--- config.mk ---
export PLATFORM = ihp-sg13g2
export DESIGN_NAME = led_counter_multirate
export DESIGN_NICKNAME = d
export VERILOG_FILES = /design/src/rtl/led_demo_pkg.sv /design/src/rtl/led_counter_multirate_button_debounce.sv /design/src/rtl/led_counter_multirate.sv
export SDC_FILE = /design/constraint.sdc
export NUM_CORES = 1
export LEC_CHECK = 0
export ABC_AREA = 0
export BUFFER_PORTS_ARGS = -buffer_cell sg13g2_buf_1
export CELL_PAD_IN_SITES_DETAIL_PLACEMENT = 1
export CELL_PAD_IN_SITES_GLOBAL_PLACEMENT = 1
export CORE_MARGIN = 25
export CORE_UTILIZATION = 45
export DETAILED_ROUTE_END_ITERATION = 8
export PLACE_DENSITY_LB_ADDON = 0.1
export REMOVE_ABC_BUFFERS = 1
export SLEW_MARGIN = 20
export SYNTH_ARGS = -nofsm -noshare
export SYNTH_HDL_FRONTEND = slang
export SYNTH_SLANG_ARGS = --single-unit
--- constraint.sdc ---
create_clock -name clk -period 2.6 [get_ports clk]
set_clock_uncertainty 0.05 [all_clocks]
set_input_delay 0.52 -clock clk [delete_from_list [all_inputs] [get_ports clk]]
set_output_delay 0.52 -clock clk [all_outputs]
set_load 0.1 [all_outputs]
--- src/rtl/led_demo_pkg.sv ---
// Shared types, default timing constants and helpers for the LED demo blocks.
package led_demo_pkg;

    localparam int unsigned DEF_CLK_HZ    = 10_000_000;
    localparam int unsigned DEF_WIDTH     = 8;
    localparam int unsigned DEF_NUM_MODES = 4;

    // Button press classifier states.
    typedef enum logic [1:0] {
        IDLE      = 2'd0,
        PRESSED   = 2'd1,
        LONG_HELD = 2'd2
    } press_state_t;

    // Step period in cycles for a given rate mode: each mode halves the period.
    function automatic int unsigned period_for(input int unsigned base, input int unsigned mode);
        return base >> mode;
    endfunction

endpackage

--- src/rtl/led_counter_multirate_button_debounce.sv ---
// Two-flop synchroniser followed by a stability counter; the debounced level
// only follows the synchronised input after it has differed for DEBOUNCE_CYC cycles.
module button_debounce #(
    parameter int unsigned DEBOUNCE_CYC = 10_000
) (
    input  logic clk,
    input  logic rst,
    input  logic raw_in,
    output logic level_out
);

    localparam int unsigned CW = $clog2(DEBOUNCE_CYC + 1);

    logic          sync_0;
    logic          sync_1;
    logic [CW-1:0] stable_cnt;

    // Bring the asynchronous pin into the clock domain.
    always_ff @(posedge clk or posedge rst) begin
        if (rst) begin
            sync_0 <= 1'b0;
            sync_1 <= 1'b0;
        end else begin
            sync_0 <= raw_in;
            sync_1 <= sync_0;
        end
    end

    // Count cycles of disagreement; any agreement restarts the window.
    always_ff @(posedge clk or posedge rst) begin
        if (rst) begin
            stable_cnt <= '0;
            level_out  <= 1'b0;
        end else if (sync_1 == level_out) begin
            stable_cnt <= '0;
        end else if (stable_cnt == CW'(DEBOUNCE_CYC - 1)) begin
            stable_cnt <= '0;
            level_out  <= sync_1;
        end else begin
            stable_cnt <= stable_cnt + 1'b1;
        end
    end

endmodule

--- src/rtl/led_counter_multirate.sv ---
// Multi-rate LED counter: a short button press cycles the step rate, a long
// press toggles pause, and a level switch selects the count direction.
//
// state     | meaning
// IDLE      | button released, waiting for a debounced press
// PRESSED   | button held, hold counter running, not yet a long press
// LONG_HELD | long press already acted on, waiting for release
module led_counter_multirate
    import led_demo_pkg::*;
#(
    parameter int unsigned CLK_HZ          = DEF_CLK_HZ,
    parameter int unsigned WIDTH           = DEF_WIDTH,
    parameter int unsigned NUM_MODES       = DEF_NUM_MODES,
    parameter int unsigned BASE_PERIOD_CYC = CLK_HZ,
    parameter int unsigned DEBOUNCE_CYC    = CLK_HZ / 1000,
    parameter int unsigned LONG_CYC        = CLK_HZ / 2,
    localparam int unsigned RW             = (NUM_MODES > 1) ? $clog2(NUM_MODES) : 1
) (
    input  logic             clk,
    input  logic             rst,
    input  logic             push_button,
    input  logic             dir_up,
    output logic [WIDTH-1:0] led_out,
    output logic [RW-1:0]    rate_sel,
    output logic             paused
);

    localparam int unsigned PW     = $clog2(BASE_PERIOD_CYC + 1);
    localparam int unsigned HW     = $clog2(LONG_CYC + 1);
    localparam int unsigned SW     = $clog2(DEBOUNCE_CYC + 3);
    localparam int unsigned SETTLE = DEBOUNCE_CYC + 2;

    press_state_t  state;
    press_state_t  state_nxt;
    logic          btn_level;
    logic          dir_sync_0;
    logic          dir_sync_1;
    logic [HW-1:0] hold_cnt;
    logic          hold_at_long;
    logic          short_press;
    logic          long_press;
    logic [PW-1:0] presc;
    logic [PW-1:0] period_m1;
    logic          tick;
    logic [SW-1:0] settle_cnt;
    logic          armed;

    button_debounce #(
        .DEBOUNCE_CYC (DEBOUNCE_CYC)
    ) u_btn (
        .clk       (clk),
        .rst       (rst),
        .raw_in    (push_button),
        .level_out (btn_level)
    );

    // Direction switch only needs metastability protection, not debouncing.
    always_ff @(posedge clk or posedge rst) begin
        if (rst) begin
            dir_sync_0 <= 1'b0;
            dir_sync_1 <= 1'b0;
        end else begin
            dir_sync_0 <= dir_up;
            dir_sync_1 <= dir_sync_0;
        end
    end

    // A button held through reset must be released before presses count:
    // wait for the sync+debounce pipeline to settle, then arm only on a low level.
    always_ff @(posedge clk or posedge rst) begin
        if (rst) begin
            settle_cnt <= '0;
            armed      <= 1'b0;
        end else begin
            if (settle_cnt != SW'(SETTLE))
                settle_cnt <= settle_cnt + 1'b1;
            if (settle_cnt == SW'(SETTLE) && !btn_level)
                armed <= 1'b1;
        end
    end

    // Press FSM state register.
    always_ff @(posedge clk or posedge rst) begin
        if (rst) state <= IDLE;
        else     state <= state_nxt;
    end

    // Press FSM next-state logic; a release wins over a coincident long-press threshold.
    always_comb begin
        state_nxt = state;
        case (state)
            IDLE:      if (armed && btn_level) state_nxt = PRESSED;
            PRESSED:   if (!btn_level)         state_nxt = IDLE;
                       else if (hold_at_long)  state_nxt = LONG_HELD;
            LONG_HELD: if (!btn_level)         state_nxt = IDLE;
            default:                           state_nxt = IDLE;
        endcase
    end

    // Press FSM outputs: one-cycle strobes for short and long presses.
    always_comb begin
        short_press = 1'b0;
        long_press  = 1'b0;
        if (state == PRESSED) begin
            short_press = !btn_level;
            long_press  = btn_level && hold_at_long;
        end
    end

    // Hold counter: cleared while idle, advances while the press is undecided.
    always_ff @(posedge clk or posedge rst) begin
        if (rst)                   hold_cnt <= '0;
        else if (state == IDLE)    hold_cnt <= '0;
        else if (state == PRESSED) hold_cnt <= hold_cnt + 1'b1;
    end

    // The long press fires on the edge where the hold count would reach LONG_CYC.
    assign hold_at_long = (hold_cnt == HW'(LONG_CYC - 1));

    // Rate select and pause flag updated from the press strobes.
    always_ff @(posedge clk or posedge rst) begin
        if (rst) begin
            rate_sel <= '0;
            paused   <= 1'b0;
        end else begin
            if (short_press)
                rate_sel <= (rate_sel == RW'(NUM_MODES - 1)) ? '0 : rate_sel + 1'b1;
            if (long_press)
                paused <= ~paused;
        end
    end

    assign period_m1 = PW'(period_for(BASE_PERIOD_CYC, 32'(rate_sel)) - 1);
    assign tick      = !paused && (presc == period_m1);

    // Prescaler: restarts on a rate change, freezes its phase while paused.
    always_ff @(posedge clk or posedge rst) begin
        if (rst)              presc <= '0;
        else if (short_press) presc <= '0;
        else if (!paused)     presc <= tick ? '0 : presc + 1'b1;
    end

    // LED counter steps once per tick in the synchronised direction, wrapping naturally.
    always_ff @(posedge clk or posedge rst) begin
        if (rst)       led_out <= '0;
        else if (tick) led_out <= dir_sync_1 ? led_out + 1'b1 : led_out - 1'b1;
    end

endmodule

==> out/qor.csv, run 1 <==
stage;metric;value;unit
detailed_routing;Starting DRT DRC Count;259;
final_layout;commonest non-fill, non-tap cell in the layout;dfrbpq_1;
synth;Distinct cells, synth;33;
floorplanning;Rows;37;
grt;number of global-route vias before repair;3982;
synth;flop and latch count out of synthesis;94;
worst_setup_path;CP Max Fanout;8;
detailed_routing;DRT Pass-1 Iters;4;
power_and_ir_drop;LEAKAGE;0.623;uW
worst_setup_path;crit path DAT;1.06;ns
final_layout;Antenna diodes;0;
synth;Yosys warnings;1;
timing;Final Hold Vio Count;0;
floorplanning;Chip Width;192;um
synth;Post-Synthesis Cell Area;9020;um2
synth;dominant synthesized flop cell;dfrbpq_1;
outcome;violated checks;fanout limit;
min_path;hold crit path type;register to register;
timing;unrepaired setup endpoints after global routing;no;
cts;clock buffer depth;2;
cts;CTS Root Cell;buf_8;
final_layout;Layout Nets;570;
grt;initial antenna violation count;0;
detailed_routing;via count;3763;
timing;Final Max Slew Viols;0;
cts;Resize count post-CTS;0;
floorplanning;CORE AREA;19700;um2
cts;Clock Latency Late Sink;0.29;ns
grt;pin count of the biggest net entering global routing;17;
grt;grt ovf;0;
timing;Rel. slew slack;83.0;%
grt;GRT Metal2 Usage;15.2;%
detailed_routing;vias per cell;6.65;
placement;Final Wtd Congestion;0.480;
detailed_routing;DRC Markers;0;
detailed_routing;Post-Route WL;15300;um
worst_setup_path;element type at the critical path start;register;
worst_setup_path;CP endpoint kind;output pin;
synth;Seq/Total Area, Yosys;51.0;%
synth;Post-Syn Area per Cell;17.0;um2
grt;Total GRT Usage;5.90;%
cts;setup bufs post-CTS;0;
timing;ratio of final minimum period to clock period;62.7;%
final_layout;non-filler cells, final;566;
job;max-cap violations;0;
synth;Post-Syn Instances;532;
grt;Metal3 usage;9.07;%
final_layout;layout cell share with drive strength beyond 1;4.77;%
placement;IO buf count;14;
grt;first-pass GRT wire length;25400;um
placement;Cells after DPL;547;
detailed_routing;Final ANT Viol Nets;0;
timing;final setup fails;0;
timing;Min Clock Period, post-route;1.63;ns
cts;CTS Hold Bufs;0;
timing;worst-margin pin slew;0.426;ns
cts;clock sinks;94;
cts;H-tree depth;4;
power_and_ir_drop;Cell Pwr Density;344;nW/um2
outcome;outcome;finished, violations left;
floorplanning;tap cells;0;
final_layout;most frequent cells in the layout;dfrbpq_1 (94), nor2_1 (56), buf_1 (48);
final_layout;Layout Utilization;49.2;%
cts;Num CTS Buffers;17;
final_layout;area added between synthesis and finish;7.72;%
floorplanning;Initial Util;45.7;%
grt;Metal4 GRT Util;0;%
grt;most crowded layer after global routing;Metal2;
floorplanning;# IOs;15;
placement;half-perimeter wire length after placement;11400;um
timing;Setup TNS;0;ns
worst_setup_path;Crit Path Class;register to output pin;
floorplanning;die area;36700;um2
detailed_routing;wire length per cell;27.1;um
floorplanning;Die H;192;um
worst_setup_path;CP Data Required Time;2.03;ns
cts;CTS tree;built;
power_and_ir_drop;Peak VDD IR;6110;uV
cts;clk slew on worst S/H paths;0.03;ns
timing;max-fanout violation count;1;
timing;maximum clock frequency;0.614;GHz
registers in the layout, indices dropped and copies added (netlist names):
register          count
armed                 1
dir_sync_0            1
dir_sync_1            1
hold_cnt             23
led_out               8
paused                1
presc                24
rate_sel              2
settle_cnt           14
state                 2
u_btn.level_out       1
u_btn.stable_cnt     14
u_btn.sync_0          1
u_btn.sync_1          1
report_power, final:
part           internal, uW  total [uW]  switching (uW)
sequential             1950        1950            3.61
combinational          8.95        34.3            25.3
clock                   922        1360             433
total                  2880        3340             462
critical path, cell delays in order (launching register included):
cell and delay, ns:
dfrbpq_1 0.19, buf_1 0.19, buf_1 0.39
synth_stat cells, types with 4 or more instances:
cell | count | area [um2]
nand2b_1 | 9 | 81.6
and2_1 | 14 | 127
o21ai_1 | 36 | 327
and3_1 | 6 | 76.2
nor3_1 | 30 | 272
nand2_1 | 31 | 225
and4_1 | 6 | 87.1
a22oi_1 | 9 | 97.6
nor2b_1 | 11 | 99.8
inv_1 | 30 | 163
nand3b_1 | 7 | 88.9
a21o_1 | 15 | 191
dfrbpq_1 | 94 | 4600
buf_1 | 14 | 102
xnor2_1 | 34 | 494
a21oi_1 | 19 | 172
nor2_1 | 56 | 406
buf_4 | 4 | 58.1
nor4_1 | 10 | 109
xor2_1 | 21 | 305
buf_2 | 8 | 72.6
nand3_1 | 26 | 236
buf_8 | 8 | 189
nand4_1 | 18 | 196
kinds of logic (layout without fill, tap and decap cells):
group                  count (synthesis)  after routing  share of synthesized area (%)
flip-flops                            94             94                           51.0
AND/OR/NAND/NOR                      236            236                           24.1
multiplexers                           4              4                          0.824
buffers and inverters                 64             98                           6.48
XOR/XNOR                              55             55                           8.85
AO/OA/AOI/OAI                         79             79                           8.72
layer usage:
metal	up-vias	part of all wire [%]	wire, um
Metal5	-	0	0
Metal4	0	1.9	299
Metal3	51	44	6770
Metal2	1758	54	8270
Metal1	1954	-	-
through the flow:
stage	area, um2	hold slack, ns	setup WS [ns]	total power, uW
global route	9720	0.151	0.808	3430
global placement	8960	0.134	1.02	2000
finish	9720	0.146	0.970	3340
floorplan	8600	0.134	0.201	2000
CTS	9720	0.146	0.926	3380
detailed placement	8960	0.139	0.995	2010
cell type report:
class                   instances  area [um2]
flip-flops and latches         94        4600
fillers                      1308       10000
multi-input cells             374        3830
clock buffers                  17         749
repair buffers                 49         357
inverters                      30         163
clock inverters                 2        10.9
final timing paths:
kind	from	to	slack (ns)	depth (start not counted)
worst max-delay path	paused$_DFFE_PP0P_	paused	0.97	2
worst min-delay path	dir_sync_0$_DFF_PP0_	dir_sync_1$_DFF_PP0_	0.15	0
worst max register to register	rate_sel[1]$_DFFE_PP0P_	led_out[0]$_DFFE_PP0P_	0.98	8
worst min register to register	dir_sync_0$_DFF_PP0_	dir_sync_1$_DFF_PP0_	0.15	0
max in group asynchronous	rst	rate_sel[0]$_DFFE_PP0P_	1.36	5
min in group asynchronous	rst	hold_cnt[5]$_DFFE_PP0P_	0.49	2
Note: power is estimated with default switching activity, not from simulation.
==> run 2: changes to the inputs <==
- clock period: 2.6 -> 1.42 ns (I/O delays scaled with it)
==> run 2 against run 1 <==
Register-to-register slack got worse by 0.94 ns. Design area up 7.9%. Critical path depth is 6 higher. Clock power increased by 82%. First-iteration DRC count shrank 19%. Cell count grew 12%. Global-route usage hardly changed. The flow still finishes with violations (fanout limit). Largest power group unchanged.
==> out/qor.csv, run 2 (synthesis results as in run 1) <==
stage;metric;value;unit
outcome;outcome;finished, violations left;
outcome;violated checks;fanout limit;
final_layout;Antenna diodes;0;
final_layout;number of flip-flops in the largest register;24;
final_layout;Regs by FF count;presc: 24 flops, hold_cnt: 23 flops;
grt;pin count of the biggest net entering global routing;17;
power_and_ir_drop;Cell Pwr Density;585;nW/um2
floorplanning;# IOs;15;
timing;worst-margin pin slew;0.429;ns
power_and_ir_drop;LEAKAGE;0.577;uW
detailed_routing;Metal3 WL post-DR;6790;um
timing;Setup TNS;0;ns
cts;clock sinks;94;
final_layout;Reg area;4620;um2
cts;clock buffer depth;2;
final_layout;Layout Nets;637;
floorplanning;Chip Width;192;um
floorplanning;tap cells;0;
worst_setup_path;CP endpoint kind;register;
power_and_ir_drop;Logic pwr share;1.2;%
worst_setup_path;CP Data Required Time;1.55;ns
grt;number of global-route vias before repair;4129;
detailed_routing;wire length per cell;25.2;um
detailed_routing;Final ANT Viol Nets;0;
min_path;hold crit path type;input pin to register;
floorplanning;Die H;192;um
power_and_ir_drop;Clk pwr share;40.4;%
worst_setup_path;CP max stage cell;dfrbpq_2;
grt;grt ovf;0;
floorplanning;CORE AREA;19700;um2
cts;clk slew on worst S/H paths;0.03;ns
cts;Clock Latency Late Sink;0.30;ns
worst_setup_path;element type at the critical path start;register;
worst_setup_path;Critical Path, Cell by Cell;nor2b_2 -> nand4_1 -> o21ai_1 -> a22oi_1 -> o21ai_1 -> buf_2 -> buf_4 -> nor2_1;
timing;ratio of final minimum period to clock period;96.9;%
detailed_routing;Post-Route WL;15900;um
floorplanning;Initial Util;45.7;%
worst_setup_path;CP dominant cell by count;o21ai_1;
worst_setup_path;critical path startpoint;rate_sel[1]$_DFFE_PP0P_;
timing;WHS;0.0315;ns
final_layout;final-layout fill cell count;1308;
final_layout;commonest non-fill, non-tap cell in the layout;buf_1;
detailed_routing;Metal2 WL;8940;um
timing;maximum clock frequency;0.727;GHz
worst_setup_path;crit path DAT;1.51;ns
timing;unrepaired setup endpoints after global routing;yes;
timing;Rel. slew slack;82.9;%
final_layout;layout cell share with drive strength beyond 1;12.3;%
final_layout;most frequent cells in the layout;buf_1 (90), dfrbpq_1 (85), nor2_1 (55);
worst_setup_path;CP Max Fanout;6;
final_layout;footprint of the multi-input gates;3930;um2
detailed_routing;vias per cell;6.23;
detailed_routing;DRT Pass-1 Iters;4;
worst_setup_path;Critical R2R Launch;rate_sel[1]$_DFFE_PP0P_;
grt;first-pass GRT wire length;25400;um
detailed_routing;via count;3943;
detailed_routing;Metal4 wire len;152;um
grt;Total GRT Usage;5.93;%
timing;final setup fails;0;
power_and_ir_drop;Peak VDD IR;15600;uV
job;max-cap violations;0;
final_layout;area added between synthesis and finish;16.2;%
detailed_routing;Starting DRT DRC Count;209;
floorplanning;Rows;37;
power_and_ir_drop;Int Power;5290;uW
min_path;Hold Path Origin;dir_up;
cts;CTS Root Cell;buf_8;
placement;half-perimeter wire length after placement;11700;um
power_and_ir_drop;Sw Pwr;842;uW
cts;CTS tree;built;
placement;Final Wtd Congestion;0.471;
timing;Min Clock Period, post-route;1.38;ns
power_and_ir_drop;Sequential Power Share;58.4;%
detailed_routing;DRC Markers;0;
timing;Final Max Slew Viols;0;
cts;H-tree depth;4;
worst_setup_path;CP peak stage delay;0.21;ns
grt;initial antenna violation count;0;
timing;Final Hold Vio Count;0;
final_layout;largest reg by FF count;presc;
worst_setup_path;Crit Path Class;register to register;
timing;max-fanout violation count;1;
cts;Num CTS Buffers;17;
power_and_ir_drop;sw frac;13.7;%
placement;IO buf count;14;
floorplanning;die area;36700;um2
==> run 2: cell types whose count changed in the layout (fill, tap and decap cells not counted), moves of 4 or more <==
cell / change
buf_1: +42
buf_2: +15
dfrbpq_1: -9
dfrbpq_2: +9
buf_8: +7
nor3_1: -7
nor3_2: +7
nor2b_1: -4
nor2b_2: +4
==> run 2: layer usage <==
layer | track usage (%) | part of all wire [%]
Metal3 | 9.39 | 43
Metal4 | 0 | 0.95
Metal2 | 14.9 | 56
Metal5 | 0 | 0.26
==> run 2: worst max-delay path, delay by kind of cell, from the launching register on <==
kind,cells,cell delay [ns]
compound gates,3,0.43
buf+inv,2,0.25
flops,1,0.21
simple gates,3,0.32
==> run 2: layout make-up <==
cell class	instances	area share, %
clock buffer	17	7.15
clock inverter	2	0.104
inverter	30	1.56
multi-input combinational	374	37.5
sequential	94	44.1
timing repair buffer	116	9.62
==> run 2: path summary, 6_finish.rpt <==
| path | cells after the start | slack, ns | end |
|---|---|---|---|
| worst max-delay path | 8 | 0.04 | presc[8]$_DFFE_PP0P_ |
| worst min-delay path | 1 | 0.03 | dir_sync_0$_DFF_PP0_ |
| worst max register to register | 8 | 0.04 | presc[8]$_DFFE_PP0P_ |
| worst min register to register | 0 | 0.15 | u_btn.sync_1$_DFF_PP0_ |
| max in group asynchronous | 3 | 0.69 | u_btn.stable_cnt[11]$_DFF_PP0_ |
| min in group asynchronous | 2 | 0.31 | u_btn.stable_cnt[0]$_DFF_PP0_ |
==> run 2: per-stage QoR <==
step	power, uW	util [%]	setup WS, ns	instances	area (um2)
after floorplan	3660	-	-0.743	498	8600
after global placement	3680	47.6	-0.0243	596	9400
after detailed placement	3680	47.6	-0.111	596	9400
after CTS	6180	51.6	0.000749	615	10200
after global routing	6280	53.1	-0.0499	633	10500
final	6130	53.1	0.0440	633	10500
==> run 2: what timing repair did <==
action,in CTS,in global routing
hold endpoints to repair,0,1
gates resized for setup,6,33
cloned,0,0
hold buffers,0,1
pin swaps,0,23
setup buffers,0,17
endpoints found under the setup margin,22,38
==> run 2: power by group through the flow <==
stage	clock [uW]	sequential, uW	combinational [uW]
after floorplan	0	3620	39.0
after CTS	2530	3580	75.7
after global routing	2620	3580	84.3
after global placement	0	3610	73.1
final	2480	3580	75.8
after detailed placement	0	3610	75.2
==> run 3: changes to the inputs <==
- CAP_MARGIN: default -> 20
- CORE_UTILIZATION: 45 -> 29
- SLEW_MARGIN: 20 -> 15
==> run 3 against run 2 <==
The run still ends with fanout limit unresolved. Core utilization down 19 points. Via count decreased by 1.5%. First-iteration DRC count down 24%. Routed wire length up 5.3%. Critical path type unchanged. Critical endpoint is now presc[5]$_DFFE_PP0P_. Largest cell class unchanged.
==> out/qor.csv, run 3 (synthesis results as in run 1) <==
stage;metric;value;unit
detailed_routing;Post-Route WL;16800;um
power_and_ir_drop;Peak VDD IR;8960;uV
floorplanning;Initial Util;29.5;%
timing;Rel. slew slack;83.1;%
detailed_routing;top sig layer;Metal4;
timing;final setup fails;0;
cts;clock sinks;94;
final_layout;number of flip-flops in the largest register;24;
cts;Clock Latency Late Sink;0.31;ns
cts;clk slew on worst S/H paths;0.03;ns
min_path;hold crit path type;register to register;
grt;pin count of the biggest net entering global routing;17;
cts;Num CTS Buffers;17;
grt;number of global-route vias before repair;4213;
power_and_ir_drop;Logic pwr share;1.3;%
floorplanning;tap cells;0;
grt;Total GRT Usage;4.54;%
power_and_ir_drop;Clk pwr share;40.7;%
placement;half-perimeter wire length after placement;12700;um
grt;initial antenna violation count;0;
floorplanning;# IOs;15;
detailed_routing;via count;3882;
worst_setup_path;crit path DAT;1.55;ns
final_layout;commonest non-fill, non-tap cell in the layout;buf_1;
floorplanning;Chip Width;226;um
detailed_routing;Final ANT Viol Nets;0;
worst_setup_path;CP endpoint kind;register;
final_layout;Antenna diodes;0;
power_and_ir_drop;sw frac;14.2;%
final_layout;Regs by FF count;presc: 24 flops, hold_cnt: 23 flops;
detailed_routing;vias per cell;6.08;
detailed_routing;Metal4 wire len;179;um
timing;Final Max Slew Viols;0;
outcome;outcome;finished, violations left;
final_layout;largest reg by FF count;presc;
cts;H-tree depth;4;
job;max-cap violations;0;
worst_setup_path;element type at the critical path start;register;
timing;Min Clock Period, post-route;1.40;ns
grt;first-pass GRT wire length;27200;um
cts;CTS tree;built;
timing;maximum clock frequency;0.712;GHz
worst_setup_path;Crit Path Class;register to register;
timing;worst-margin pin slew;0.424;ns
outcome;violated checks;fanout limit;
floorplanning;Rows;46;
final_layout;area added between synthesis and finish;17.1;%
floorplanning;die area;51300;um2
power_and_ir_drop;LEAKAGE;1.25;uW
worst_setup_path;CP Max Fanout;8;
detailed_routing;wire length per cell;26.3;um
cts;clock buffer depth;2;
timing;ratio of final minimum period to clock period;98.8;%
detailed_routing;Starting DRT DRC Count;158;
final_layout;Layout Nets;642;
timing;unrepaired setup endpoints after global routing;yes;
power_and_ir_drop;Cell Pwr Density;584;nW/um2
floorplanning;CORE AREA;30500;um2
detailed_routing;Metal2 WL;9200;um
detailed_routing;Metal3 WL post-DR;7390;um
timing;Final Hold Vio Count;0;
timing;Setup TNS;0;ns
cts;CTS Root Cell;buf_8;
worst_setup_path;CP Data Required Time;1.56;ns
detailed_routing;DRT Pass-1 Iters;4;
timing;max-fanout violation count;1;
timing;WHS;0.138;ns
power_and_ir_drop;Int Power;5290;uW
final_layout;most frequent cells in the layout;buf_1 (88), dfrbpq_1 (86), nor2_1 (54);
floorplanning;Die H;226;um
placement;Final Wtd Congestion;0.461;
power_and_ir_drop;Sequential Power Share;58.0;%
placement;IO buf count;14;
detailed_routing;DRC Markers;0;
power_and_ir_drop;Sw Pwr;875;uW
grt;grt ovf;0;
final_layout;layout cell share with drive strength beyond 1;13.3;%
[run 3: cell types whose count changed in the layout (fill, tap and decap cells not counted), sizes merged]
cell | before | now
buf | 132 | 136
dlygate4sd3 | 1 | 2
[run 3: final cells by class]
| class | count | area (um2) |
|---|---|---|
| Sequential cell | 94 | 4620 |
| Clock buffer | 17 | 749 |
| Fill cell | 2151 | 20000 |
| Clock inverter | 2 | 10.9 |
| Inverter | 30 | 165 |
| Timing Repair Buffer | 121 | 1080 |
| Multi-Input combinational cell | 374 | 3940 |
[run 3: per-layer routing]
metal | vias up | GRT usage (%)
Metal1 | 2104 | -
Metal2 | 1756 | 10.9
Metal3 | 22 | 7.58
Metal4 | 0 | 0
Metal5 | - | 0
[run 3: power groups by stage]
stage / Combinational (uW) / Clock, uW / Sequential, uW
global placement: 76.2 / 0 / 3610
finish: 78.8 / 2510 / 3580
floorplan: 39.0 / 0 / 3620
CTS: 79.2 / 2570 / 3580
detailed placement: 76.9 / 0 / 3610
global route: 89.4 / 2680 / 3570
[run 3: final timing paths]
path                                      startpoint                            end  slack, ns  depth (start not counted)
max in group asynchronous                        rst  u_btn.stable_cnt[9]$_DFF_PP0_       0.68                          4
min in group asynchronous                        rst           dir_sync_1$_DFF_PP0_       0.27                          2
worst min-delay path            dir_sync_0$_DFF_PP0_           dir_sync_1$_DFF_PP0_       0.14                          0
worst max-delay path            presc[7]$_DFFE_PP0P_           presc[5]$_DFFE_PP0P_       0.02                          9
worst min register to register  dir_sync_0$_DFF_PP0_           dir_sync_1$_DFF_PP0_       0.14                          0
worst max register to register  presc[7]$_DFFE_PP0P_           presc[5]$_DFFE_PP0P_       0.02                          9
[run 3: timing repair]
| item | in CTS | in global routing |
|---|---|---|
| cloned | 0 | 0 |
| hold buffers | 1 | 1 |
| hold endpoints to repair | 1 | 1 |
| endpoints found under the setup margin | 22 | 35 |
| gates resized for setup | 5 | 35 |
| pin swaps | 2 | 30 |
| setup buffers | 0 | 19 |
[run 3: critical path, cell delays in order, from the launching register on]
cell	delay [ns]
dfrbpq_2	0.20
buf_8	0.08
or4_1	0.20
a22oi_1	0.10
nand4_1	0.18
o21ai_1	0.16
buf_2	0.13
buf_8	0.09
buf_8	0.07
nor2_2	0.02
[run 3: metrics by stage]
stage          area [um2]  cells  power (uW)  setup slack, ns  utilization [%]
6_report            10600    638        6170           0.0164             34.6
2_1_floorplan        8600    498        3660           -0.743                -
4_1_cts             10200    619        6230          0.00435             33.5
3_3_place_gp         9440    599        3680          -0.0385             30.9
3_5_place_dp         9440    599        3690          -0.0581             30.9
5_1_grt             10600    638        6340          -0.0724             34.6
